## src/rtl/scan_test_ctrl.sv

```systemverilog
// scan_test_ctrl: runs one complete scan test on a mux-D scan chain.
// The sequence is: shift the stimulus in (LOAD), one functional capture
// cycle (CAPT), then shift the response out (UNLOAD) and compare it with
// the golden vector. Results and a saturating failure count are registered
// on the completion edge.
//
// Handshake: a request is taken when start is sampled high while IDLE and
// abort is low. There is no ready/acknowledge signal and no queuing; a
// start seen while busy is dropped. done is a single-cycle completion
// strobe. pass/response are stable from done until the next done.
module scan_test_ctrl #(
    parameter int CHAIN_LEN = 4
) (
    input  logic                 clk,
    input  logic                 rst,
    input  logic                 start,
    input  logic                 abort,
    input  logic [CHAIN_LEN-1:0] pattern,
    input  logic [CHAIN_LEN-1:0] expected,
    input  logic                 scan_out_i,
    output logic                 scan_en,
    output logic                 scan_in,
    output logic                 busy,
    output logic                 done,
    output logic                 pass,
    output logic [CHAIN_LEN-1:0] response,
    output logic [7:0]           err_cnt
);

    // Wide enough to hold CHAIN_LEN-1 without wrapping inside a phase.
    localparam int CW = $clog2(CHAIN_LEN) + 1;
    localparam logic [CW-1:0] LAST_BIT = CW'(CHAIN_LEN - 1);

    typedef enum logic [1:0] {
        IDLE   = 2'd0,
        LOAD   = 2'd1,
        CAPT   = 2'd2,
        UNLOAD = 2'd3
    } state_t;

    state_t               state;
    state_t               state_nxt;
    logic [CW-1:0]        bit_cnt;
    logic [CHAIN_LEN-1:0] stim_sr;
    logic [CHAIN_LEN-1:0] exp_r;
    logic [CHAIN_LEN-1:0] resp_sr;
    logic [CHAIN_LEN-1:0] resp_final;
    logic                 phase_last;
    logic                 accept;
    logic                 finish;

    // Last bit of a LOAD or UNLOAD phase.
    assign phase_last = (bit_cnt == LAST_BIT);

    // A start with a simultaneous abort is not accepted.
    assign accept = (state == IDLE) && start && !abort;

    // Test completes on the last UNLOAD edge unless aborted on that edge.
    assign finish = (state == UNLOAD) && phase_last && !abort;

    // Full response including the bit sampled on the completion edge;
    // the first bit sampled ends up in the MSB.
    assign resp_final = {resp_sr[CHAIN_LEN-2:0], scan_out_i};

    // Chain pins and busy decode from registered state only.
    assign scan_en = (state == LOAD) || (state == UNLOAD);
    assign scan_in = (state == LOAD) ? stim_sr[CHAIN_LEN-1] : 1'b0;
    assign busy    = (state != IDLE);

    // Next-state logic: abort outranks every phase advance.
    always_comb begin
        state_nxt = state;
        case (state)
            IDLE: begin
                if (accept) begin
                    state_nxt = LOAD;
                end
            end
            LOAD: begin
                if (phase_last) begin
                    state_nxt = CAPT;
                end
            end
            CAPT: begin
                state_nxt = UNLOAD;
            end
            UNLOAD: begin
                if (phase_last) begin
                    state_nxt = IDLE;
                end
            end
            default: begin
                state_nxt = IDLE;
            end
        endcase
        if (abort && (state != IDLE)) begin
            state_nxt = IDLE;
        end
    end

    // State register.
    always_ff @(posedge clk) begin
        if (rst) begin
            state <= IDLE;
        end else begin
            state <= state_nxt;
        end
    end

    // Bit counter: restarts on every state change, counts within a shift phase.
    always_ff @(posedge clk) begin
        if (rst) begin
            bit_cnt <= '0;
        end else if (state_nxt != state) begin
            bit_cnt <= '0;
        end else if ((state == LOAD) || (state == UNLOAD)) begin
            bit_cnt <= bit_cnt + CW'(1);
        end
    end

    // Stimulus and golden vectors: latched on accept, stimulus shifts MSB-first.
    always_ff @(posedge clk) begin
        if (rst) begin
            stim_sr <= '0;
            exp_r   <= '0;
        end else if (accept) begin
            stim_sr <= pattern;
            exp_r   <= expected;
        end else if (state == LOAD) begin
            stim_sr <= {stim_sr[CHAIN_LEN-2:0], 1'b0};
        end
    end

    // Response collection: one chain bit per UNLOAD cycle, pre-edge value.
    always_ff @(posedge clk) begin
        if (rst) begin
            resp_sr <= '0;
        end else if (accept) begin
            resp_sr <= '0;
        end else if (state == UNLOAD) begin
            resp_sr <= resp_final;
        end
    end

    // Result registers: updated only on a completed (non-aborted) test.
    always_ff @(posedge clk) begin
        if (rst) begin
            done     <= 1'b0;
            pass     <= 1'b0;
            response <= '0;
            err_cnt  <= '0;
        end else begin
            done <= finish;
            if (finish) begin
                response <= resp_final;
                pass     <= (resp_final == exp_r);
                if ((resp_final != exp_r) && (err_cnt != 8'hFF)) begin
                    err_cnt <= err_cnt + 8'd1;
                end
            end
        end
    end

endmodule
```

## config.mk

```make
export PLATFORM = asap7
export DESIGN_NAME = scan_test_ctrl
export DESIGN_NICKNAME = d
export VERILOG_FILES = /design/src/rtl/scan_test_ctrl.sv
export SDC_FILE = /design/constraint.sdc
export NUM_CORES = 1
export LEC_CHECK = 0
export BUFFER_PORTS_ARGS = -buffer_cell BUFx4_ASAP7_75t_R
export CAP_MARGIN = 40
export CORE_ASPECT_RATIO = 1.1
export CORE_MARGIN = 1.2
export CORE_UTILIZATION = 50
export CORNER = BC
export DETAILED_ROUTE_END_ITERATION = 12
export HOLD_SLACK_MARGIN = 6.0
export PLACE_DENSITY = 0.73
export SYNTH_ARGS = -nofsm -noshare
export SYNTH_HDL_FRONTEND = slang
export SYNTH_SLANG_ARGS = --single-unit
```

## constraint.sdc

```tcl
# times in ps, capacitances in fF
create_clock -name clk -period 187 [get_ports clk]
set_input_delay 28.05 -clock clk [delete_from_list [all_inputs] [get_ports clk]]
set_output_delay 28.05 -clock clk [all_outputs]
set_load 2 [all_outputs]
```

# Word-level counts from Yosys, hierarchy flattened
# Cells that the tools add are included.
totals:
  regBits: 30
  inputBits: 13
  output_inout_bits: 17
  wordCells: 41
op_classes:
  addsub: 2
  eq_ne: 8
  muxes: 8
  reduce_logical: 14
op_table:
  columns: ["operator", "n"]
  rows:
  - ["8-bit by 1-bit adder with 8-bit output, second input constant", 1]
  - ["2-bit two-way mux", 4]
  - ["4-bit two-way mux", 2]
  - ["8-bit != test, second input constant", 1]
  - ["2-bit one-hot mux with 4 select lines", 1]
  - ["1-bit logical AND", 6]
  - ["2-bit equality test, second input constant", 2]
  - ["4-bit equality test", 1]
  - ["4-bit != test", 1]
  - ["2-bit nonzero test", 2]
  - ["2-bit OR reduction", 2]
  - ["3-bit by 1-bit adder with 3-bit output, second input constant", 1]
  - ["3-bit by 2-bit equality test with 1-bit output, second input constant", 1]
  - ["2-bit by 1-bit equality test with 1-bit output, second input constant", 1]
  - ["2-bit logical NOT", 1]
  - ["2-bit != test", 1]
  - ["2-bit AND reduction", 1]
  - ["1-bit logical NOT", 1]
  - ["1-bit logical OR", 1]
  - ["1-bit two-way mux", 1]

# Depth between registers and ports, before layout
# Gate-level depths: netlist of run 1.
depth:
  ltp_word: 8
  ltp_mapped: 6
  depth_no_buf: 4

# Worst setup path before layout of run 1
# Ideal clock, no wire load.
synth_path:
  path_kind: "register to register"
  from: "register state[0]"
  to: "register response[0]"
  setup_ps: 15.2
  arrival_time_ps: 160.1
  slack_ps: 11.7
  path_stages_with_launch: 7
  synth_period_minus_slack_ps: 175.3
  path_cell_list: "DFFHQNx1 > BUFx6f > OR3x1 > OR4x2 > BUFx6f > NAND2x1 > OA211x2"
synth_via:
  elab_chain_cells: 3
synth_lines:
  columns: ["item", "line", "source"]
  rows:
  - ["from (decl)", "41", "state_t state;"]
  - ["from (signal assigned)", "106", "state <= state_nxt;"]
  - ["2-bit equality test", "59", "assign finish = (state == UNLOAD) && phase_last && !abort;"]
  - ["1-bit logical AND (2 in series)", "59", null]
  - ["to (signal assigned)", "155", "response <= resp_final;"]
  - ["to (decl)", "26", "output logic [CHAIN_LEN-1:0] response,"]
# No other way between the ends.
# A chain may end at the register's enable or synchronous reset.

# Final worst setup path of run 1
layout_path:
  from: "register state[0]"
  to: "output scan_in"
layout_via:
  elab_chain_cells: 2
layout_lines:
  columns: ["item", "line", "source"]
  rows:
  - ["2-bit by 1-bit equality test with 1-bit output", "67", "assign scan_in = (state == LOAD) ? stim_sr[CHAIN_LEN-1] : 1'b0;"]
  - ["1-bit two-way mux", "67", null]
  - ["to (decl)", "22", "output logic scan_in,"]
# No other way between the ends.

==> flow_summary.ini, run 1 <==
[timing]
slew_viol_final = 0
tightestPinTransition_ps = 84.4
period_share_pct = 96.2
tns_ps = 0
min_period_ps = 180
timing.slew.headroom_pct = 73.6
rsz0062_at_grt = false
fin_skew_ps = 2.85
setup_viol_count_final = 0
final-hold-violation-count = 0
timing.fmax_ghz = 5.56

[cts]
max-clock-path-buffers = 2
cts_buffers = 5
cts_resized = 0
postCtsSetupRepairBufs = 0
cts.htree.levels = 2
cts.sinks = 30
clk_latency_ps = 36
clk_pin_slew_worst_paths_ps = 21
hold_buffers = 1
cts_tree = done
root_buffer = BUFx2

[detailed_routing]
ant_nets = 0
avgRoutedWirePerCell_um = 1.58
dr_wl_m3_um = 202
drc = 0
vias_per_cell = 6.27
drt-total-wl_um = 408
drt_first_iter_violations = 22
m4WireLength_um = 27
m2_length_um = 160
drt_pre_antenna_iters = 2
num_vias = 1625

[final_layout]
antenna_cells = 0
nets = 222
fin_area_um2 = 28.1
drive_above_1_share_pct = 45.5
register_area_um2 = 8.75
final_cells = 259
fillers = 229
multiInputGateArea_um2 = 12.1
synthToLayoutAreaGrowth_pct = 22.2

[yosys]
avgSynthCellArea_um2 = 0.134
netlist_area_um2 = 22.9
postSynthCellCount = 171
async_flop_share_pct = 0
synth_seq_cells = 30
synth_warnings = 1
synth_most_common_cell = DFFHQNx1
synth_common_cells = DFFHQNx1 (30), INVx1 (28), OA211x2 (18), NAND2x1 (13), OR3x1 (11)
synth_flop_cell = DFFHQNx1
synth_top_area_share_pct = 38.1
synth_cell_types = 28
syn-num-nets = 184
synth.largest_area_cell = DFFHQNx1
yosysSeqAreaShare_pct = 38.1
synth_area_leaders = DFFHQNx1 (38%), OA211x2 (9.1%), INVx1 (5.3%)

[setup_path]
path_max_fanout = 9
path_class = reg -> out
worstPathArrival_ps = 152
path_cells = BUFx6f > INVx1 > AND3x1 > BUFx4
cp-end-kind = output port
worstPathRequired_ps = 159
max_stage_delay_ps = 43
critPathLaunchType = flip-flop
slowest_stage = DFFHQNx1

[power_and_ir_drop]
p_per_area_nw_per_um2 = 15600
p_leak_nw = 18.5
ir_drop_mv = 3.45

[global_route]
grt_max_degree = 20
grt_pass1_wl_um = 673
grt_usage_pct = 6.25
grt_remaining_overflow = 0
grt_pass1_vias = 1578

[placed_design]
dp.cells = 251
placed_area_um2 = 27.5
gp_congestion = 0.502
port-buffer-count = 29
place_hpwl_um = 327

[die]
initial_utilization_pct = 53.4
std_cell_rows = 25
die_y_um = 9.51
core-area_um2 = 43.0
die_w_um = 8.86
ioPinCount = 30
die-area_um2 = 84.2

[min_path]
hold_path_class = in -> reg

[status]
status = finished clean

[run]
maxCapViolations = 0
[power breakdown]
part	switching, W	internal [W]	total [W]
combinational	0.0000271	0.0000313	0.0000584
sequential	0.00000463	0.000246	0.000251
clock	0.0000791	0.0000496	0.000129
total	0.000111	0.000327	0.000438
[cells in the final DEF, fill, tap and decap left out, drive strengths merged, types with 6 or more instances in the layout]
| master | n |
|---|---|
| BUF | 47 |
| DFFHQN | 30 |
| INV | 28 |
| NAND2 | 13 |
| OA21 | 6 |
| OA211 | 18 |
| OR3 | 11 |
| XNOR2 | 6 |
[registers in the layout (all words and copies together) (netlist names)]
register / flops
err_cnt: 8
exp_r: 4
response: 4
stim_sr: 4
bit_cnt: 3
resp_sr: 3
state: 2
done: 1
pass: 1
[per-stage QoR]
stage | power (W) | util (%) | worst slack [ps] | hold slack [ps]
2_1_floorplan | 0.000304 | - | 11.7 | 32.1
3_3_place_gp | 0.000317 | 63.9 | 8.59 | 43.9
3_5_place_dp | 0.000318 | 63.9 | 8.22 | 44.7
4_1_cts | 0.000439 | 65.2 | 7.11 | 9.88
5_1_grt | 0.000448 | 65.2 | 2.79 | 8.01
6_report | 0.000438 | 65.2 | 7.02 | 10.6
[cell type report]
class | instances | area share [%]
Sequential cell | 30 | 31.2
Inverter | 28 | 4.37
Multi-Input combinational cell | 104 | 43.3
Clock buffer | 7 | 1.82
Timing Repair Buffer | 40 | 14.1
Tap cell | 50 | 5.20
[kinds of logic after synthesis]
| logic type | Yosys count | synth area share [%] |
|---|---|---|
| and+or+nand+nor | 53 | 22.1 |
| AOI/OAI and AO/OA | 40 | 23.1 |
| DFF | 30 | 38.1 |
| xor gates and xnor gates | 11 | 7.69 |
| buffers and inverters | 37 | 8.96 |
[worst max-delay path: cells and delay by family, from the launching register on]
family                 cells  cell delay (ps)
flip-flops                 1               43
buffers and inverters      3               51
AND/OR/NAND/NOR            1               19
[metal layers]
layer	global-route usage (%)	part of all wire, %	vias up
M1	-	-	662
M4	2.69	6.6	21
M3	12.7	50	71
M6	0	0	0
M5	2.35	4.4	0
M2	12.6	39	871
M7	0	0	-
[worst paths after layout]
path                                 from                  endpoint  slack (ps)  cells after the start
setup / recovery      state[0]$_SDFF_PP0_                   scan_in           7                      4
hold / removal                 pattern[1]   stim_sr[1]$_SDFFE_PP0P_          11                      3
setup reg to reg  bit_cnt[0]$_SDFFE_PP0P_  response[0]$_SDFFE_PP0P_           9                      5
hold reg to reg   err_cnt[3]$_SDFFE_PP0P_   err_cnt[3]$_SDFFE_PP0P_          45                      1
(Power assumes the default switching activity.)
==> inputs of run 2 (changes only) <==
--- a/config.mk
+++ b/config.mk
@@ -13,7 +13,7 @@
 export CORNER = BC
 export DETAILED_ROUTE_END_ITERATION = 12
 export HOLD_SLACK_MARGIN = 6.0
-export PLACE_DENSITY = 0.73
+export PLACE_DENSITY = 0.74
 export SYNTH_ARGS = -nofsm -noshare
 export SYNTH_HDL_FRONTEND = slang
 export SYNTH_SLANG_ARGS = --single-unit
==> run 2 against run 1 <==
  * Critical path depth grew 1
  * Setup slack worse by 1.3 ps
  * Via count increased by 1.2%
  * Wire length grew 3.7%
  * Cell count is 0.39% higher
  * Flip-flop and latch count unchanged
  * Fmax fell by 0.74%
  * Total power is essentially flat
==> flow_summary.ini, run 2 (same netlist as run 1, synthesis figures left out) <==
[cts]
cts_resized = 0
cts_buffers = 5
cts.htree.levels = 2
clk_latency_ps = 36
clk_pin_slew_worst_paths_ps = 20
cts_tree = done
root_buffer = BUFx2
cts.sinks = 30
max-clock-path-buffers = 2

[detailed_routing]
drc = 0
avgRoutedWirePerCell_um = 1.63
ant_nets = 0
num_vias = 1645
drt_pre_antenna_iters = 2
drt-total-wl_um = 423
drt_first_iter_violations = 12
vias_per_cell = 6.33

[die]
die_w_um = 8.86
die_y_um = 9.51
die-area_um2 = 84.2
std_cell_rows = 25
initial_utilization_pct = 53.4
core-area_um2 = 43.0
ioPinCount = 30

[run]
maxCapViolations = 0

[timing]
fin_ws_ps = 5.68
timing.slew.headroom_pct = 73.5
fin_skew_ps = 2.84
setup_viol_count_final = 0
min_period_ps = 181
tns_ps = 0
period_share_pct = 97.0
hold_ws_ps = 10.4
tightestPinTransition_ps = 84.8
timing.fmax_ghz = 5.52
slew_viol_final = 0
rsz0062_at_grt = false
final-hold-violation-count = 0

[placed_design]
dp_slack_ps = 5.23
placed_area_um2 = 27.4
port-buffer-count = 29
gp_congestion = 0.485
place_hpwl_um = 338
dp.cells = 251

[final_layout]
fillers = 239
largest_reg_flops = 8
nets = 223
final_cells = 260
fin_area_um2 = 28.1
synthToLayoutAreaGrowth_pct = 22.4
regMostFlops = err_cnt
layout_common_cells = DFFHQNx1 (30), BUFx4 (29), INVx1 (28), OA211x2 (18), NAND2x1 (13)
drive_above_1_share_pct = 45.7
final_common_cell = DFFHQNx1
antenna_cells = 0

[global_route]
grt.m4_usage_pct = 2.55
grt_pass1_wl_um = 711
grtUsagem2_pct = 12.5
grt_pass1_vias = 1624
grt_remaining_overflow = 0
m3_usage_pct = 14.3
grt.busiest_layer = M3
grt_usage_pct = 6.66
grt_max_degree = 20

[setup_path]
rrSetupSlack_ps = 6
path_class = reg -> reg
path_max_fanout = 9
critPathLaunchType = flip-flop
worstPathArrival_ps = 209
worstPathRequired_ps = 215
cp-end-kind = flip-flop

[status]
status = finished clean

[min_path]
hold_path_class = in -> reg

[power_and_ir_drop]
p_leak_nw = 18.4
p_per_area_nw_per_um2 = 15600
ir_drop_mv = 3.21
[run 2: changes by cell type in the layout (fill, tap and decap cells not counted), sizes merged]
cell | before | now
BUF | 47 | 48
[run 2: per-stage QoR]
step                total power [W]  utilization, %
finish                     0.000438            65.3
CTS                        0.000439            65.1
global route               0.000450            65.3
floorplan                  0.000304               -
detailed placement         0.000319            63.7
global placement           0.000317            63.7
[run 2: cell type report]
type                            count  area [um2]  area share [%]
Tap cell                           50        1.46            5.19
Inverter                           28        1.22            4.36
Sequential cell                    30        8.75            31.2
Clock buffer                        7       0.510            1.82
Multi-Input combinational cell    104        12.1            43.3
Timing Repair Buffer               41        3.99            14.2
[run 2: metal layers]
| metal | routed length [um] | share of wire, % | vias to the layer above |
|---|---|---|---|
| M1 | - | - | 664 |
| M2 | 159 | 38 | 893 |
| M3 | 219 | 52 | 62 |
| M4 | 24 | 5.7 | 26 |
| M5 | 19 | 4.5 | 0 |
| M6 | 0 | 0 | 0 |
| M7 | 0 | 0 | - |
[run 2: report_power, final]
group / total (W) / internal, W / switching (W)
clock network: 0.000127 / 0.0000496 / 0.0000779
logic: 0.0000591 / 0.0000317 / 0.0000274
registers: 0.000251 / 0.000246 / 0.00000484
[run 2: what timing repair did]
action | in CTS | in global routing
setup buffers | 0 | 1
endpoints found under the hold margin | 3 | 0
hold buffers | 1 | 0
setup endpoints to repair | 0 | 1
[run 2: critical path, cell delays in order, from the launching register on]
cell	delay, ps
DFFHQNx1	48
OR3x1	29
OR4x2	41
BUFx3	23
NAND2x1	9
OA211x2	20
[run 2: path summary, 6_finish.rpt]
path,startpoint,end,depth (start not counted)
min reg2reg,err_cnt[3]$_SDFFE_PP0P_,err_cnt[3]$_SDFFE_PP0P_,1
max reg2reg,bit_cnt[1]$_SDFFE_PP0P_,response[0]$_SDFFE_PP0P_,5
min,pattern[3],stim_sr[3]$_SDFFE_PP0P_,3
max,bit_cnt[1]$_SDFFE_PP0P_,response[0]$_SDFFE_PP0P_,5
==> inputs of run 3 (changes only) <==
--- a/config.mk
+++ b/config.mk
@@ -14,6 +14,7 @@
 export DETAILED_ROUTE_END_ITERATION = 12
 export HOLD_SLACK_MARGIN = 6.0
 export PLACE_DENSITY = 0.74
+export RECOVER_POWER = 25
 export SYNTH_ARGS = -nofsm -noshare
 export SYNTH_HDL_FRONTEND = slang
 export SYNTH_SLANG_ARGS = --single-unit
==> run 3 against run 2 <==
  * Cell count unchanged
  * Final area down 0.10%
  * Utilization down 0.068 points
  * Die area unchanged
  * Global-route usage unchanged
  * Setup slack worse by 0.13 ps
  * Count of clock-buffer cells in the layout unchanged
  * Sequential share of layout area about the same
  * Total power about the same
  * Flip-flop and latch count unchanged
  * Combinational power about the same
==> flow_summary.ini, run 3 (same netlist as run 1, synthesis figures left out) <==
[cts]
cts.htree.levels = 2
max-clock-path-buffers = 2
cts_resized = 0
cts_buffers = 5
cts_tree = done
clk_pin_slew_worst_paths_ps = 21
root_buffer = BUFx2
cts.sinks = 30
clk_latency_ps = 36

[run]
maxCapViolations = 0

[status]
status = finished clean

[setup_path]
path_max_fanout = 9
path_cells = OR3x1 > OR4x2 > BUFx3 > NAND2x1 > OA211x2
path_class = reg -> reg
worstPathRequired_ps = 215
cp.buffers_inverters = 1
critPathLaunch = bit_cnt[1]$_SDFFE_PP0P_
worstPathArrival_ps = 209
max_stage_delay_ps = 49
crit_family = simple AND/OR/NAND/NOR gates
critPathLaunchType = flip-flop
reg2reg_from = bit_cnt[1]$_SDFFE_PP0P_
slowest_stage = DFFHQNx1
cp-end-kind = flip-flop

[die]
core-area_um2 = 43.0
die-area_um2 = 84.2
die_w_um = 8.86
die_y_um = 9.51
initial_utilization_pct = 53.4
std_cell_rows = 25
ioPinCount = 30

[detailed_routing]
drt-total-wl_um = 422
vias_per_cell = 6.33
drc = 0
drt_first_iter_violations = 9
num_vias = 1647
ant_nets = 0
avgRoutedWirePerCell_um = 1.62
drt_pre_antenna_iters = 2

[placed_design]
place_hpwl_um = 338
gp_congestion = 0.485
port-buffer-count = 29

[power_and_ir_drop]
total_power_w = 0.000438
seqPwrFrac_pct = 57.4
internal_power_w = 0.000327
power.switching_w = 0.000110
p_comb_share_pct = 13.4
ir_drop_mv = 3.21
pwr-share-clk_pct = 29.2
p_per_area_nw_per_um2 = 15600
swShare_pct = 25.2
p_leak_nw = 18.4

[min_path]
hold_path_class = in -> reg
hp-start = pattern[3]

[final_layout]
layout_common_cells = DFFHQNx1 (30), BUFx4 (29), INVx1 (28), OA211x2 (18), NAND2x1 (13)
regMostFlops = err_cnt
final_common_cell = DFFHQNx1
largest_reg_flops = 8
drive_above_1_share_pct = 45.7
synthToLayoutAreaGrowth_pct = 22.2
nets = 223
antenna_cells = 0

[timing]
final-hold-violation-count = 0
rsz0062_at_grt = false
tns_ps = 0
fin_skew_ps = 2.96
timing.slew.headroom_pct = 73.5
slew_viol_final = 0
min_period_ps = 181
setup_viol_count_final = 0
timing.fmax_ghz = 5.51
period_share_pct = 97.0
tightestPinTransition_ps = 84.8

[global_route]
grt_remaining_overflow = 0
grt_max_degree = 20
grt_pass1_vias = 1624
grt_pass1_wl_um = 711
grt_usage_pct = 6.66
==> run 3: cell types whose count changed in the layout (fill, tap and decap cells not counted) <==
cell and change:
BUFx2 +2, BUFx3 -2
==> run 3: path summary, 6_finish.rpt <==
path	endpoint	depth (start not counted)	slack, ps
setup / recovery	response[0]$_SDFFE_PP0P_	5	6
hold reg to reg	err_cnt[3]$_SDFFE_PP0P_	1	43
hold / removal	stim_sr[3]$_SDFFE_PP0P_	3	10
setup reg to reg	response[0]$_SDFFE_PP0P_	5	6
==> run 3: what timing repair did <==
item / in CTS / in global routing
endpoints found under the hold margin: 3 / 0
setup endpoints to repair: 0 / 1
setup buffers: 0 / 1
hold buffers: 1 / 0
==> run 3: cell type report <==
cell class,instances,area [um2]
flip-flops and latches,30,8.75
well taps,50,1.46
multi-input cells,104,12.1
fillers,239,15.0
repair buffers,41,3.97
inverters,28,1.22
clock buffers,7,0.510
==> run 3: worst register-to-register path, stage delays in order, from the launching register on <==
cell and delay [ps]:
DFFHQNx1 49, OR3x1 29, OR4x2 41, BUFx3 24
NAND2x1 11, OA211x2 20
==> run 3: power by group through the flow <==
stage,registers [W],logic [W],clock network (W)
2_1_floorplan,0.000260,0.0000441,0
3_3_place_gp,0.000261,0.0000568,0
3_5_place_dp,0.000261,0.0000579,0
4_1_cts,0.000251,0.0000584,0.000129
5_1_grt,0.000251,0.0000613,0.000137
6_report,0.000251,0.0000588,0.000128
==> run 3: through the flow <==
step           setup WS (ps)  area (um2)  utilization, %  std cells  hold WS [ps]
6_report                5.55        28.1            65.2        260          10.3
2_1_floorplan           11.7        22.9               -        171          32.1
4_1_cts                 4.84        28.0            65.1        259          9.57
3_3_place_gp            8.72        27.4            63.7        251          43.0
3_5_place_dp            5.23        27.4            63.7        251          43.5
5_1_grt                0.768        28.1            65.2        260          8.09
==> run 3: routing by layer <==
metal  GRT usage, %  up-vias  routed length (um)
M1                -      664                   -
M2             12.5      893                 158
M3             14.3       64                 219
M4             2.55       26                  24
M5             2.91        0                  19
M6                0        0                   0
M7                0        -                   0
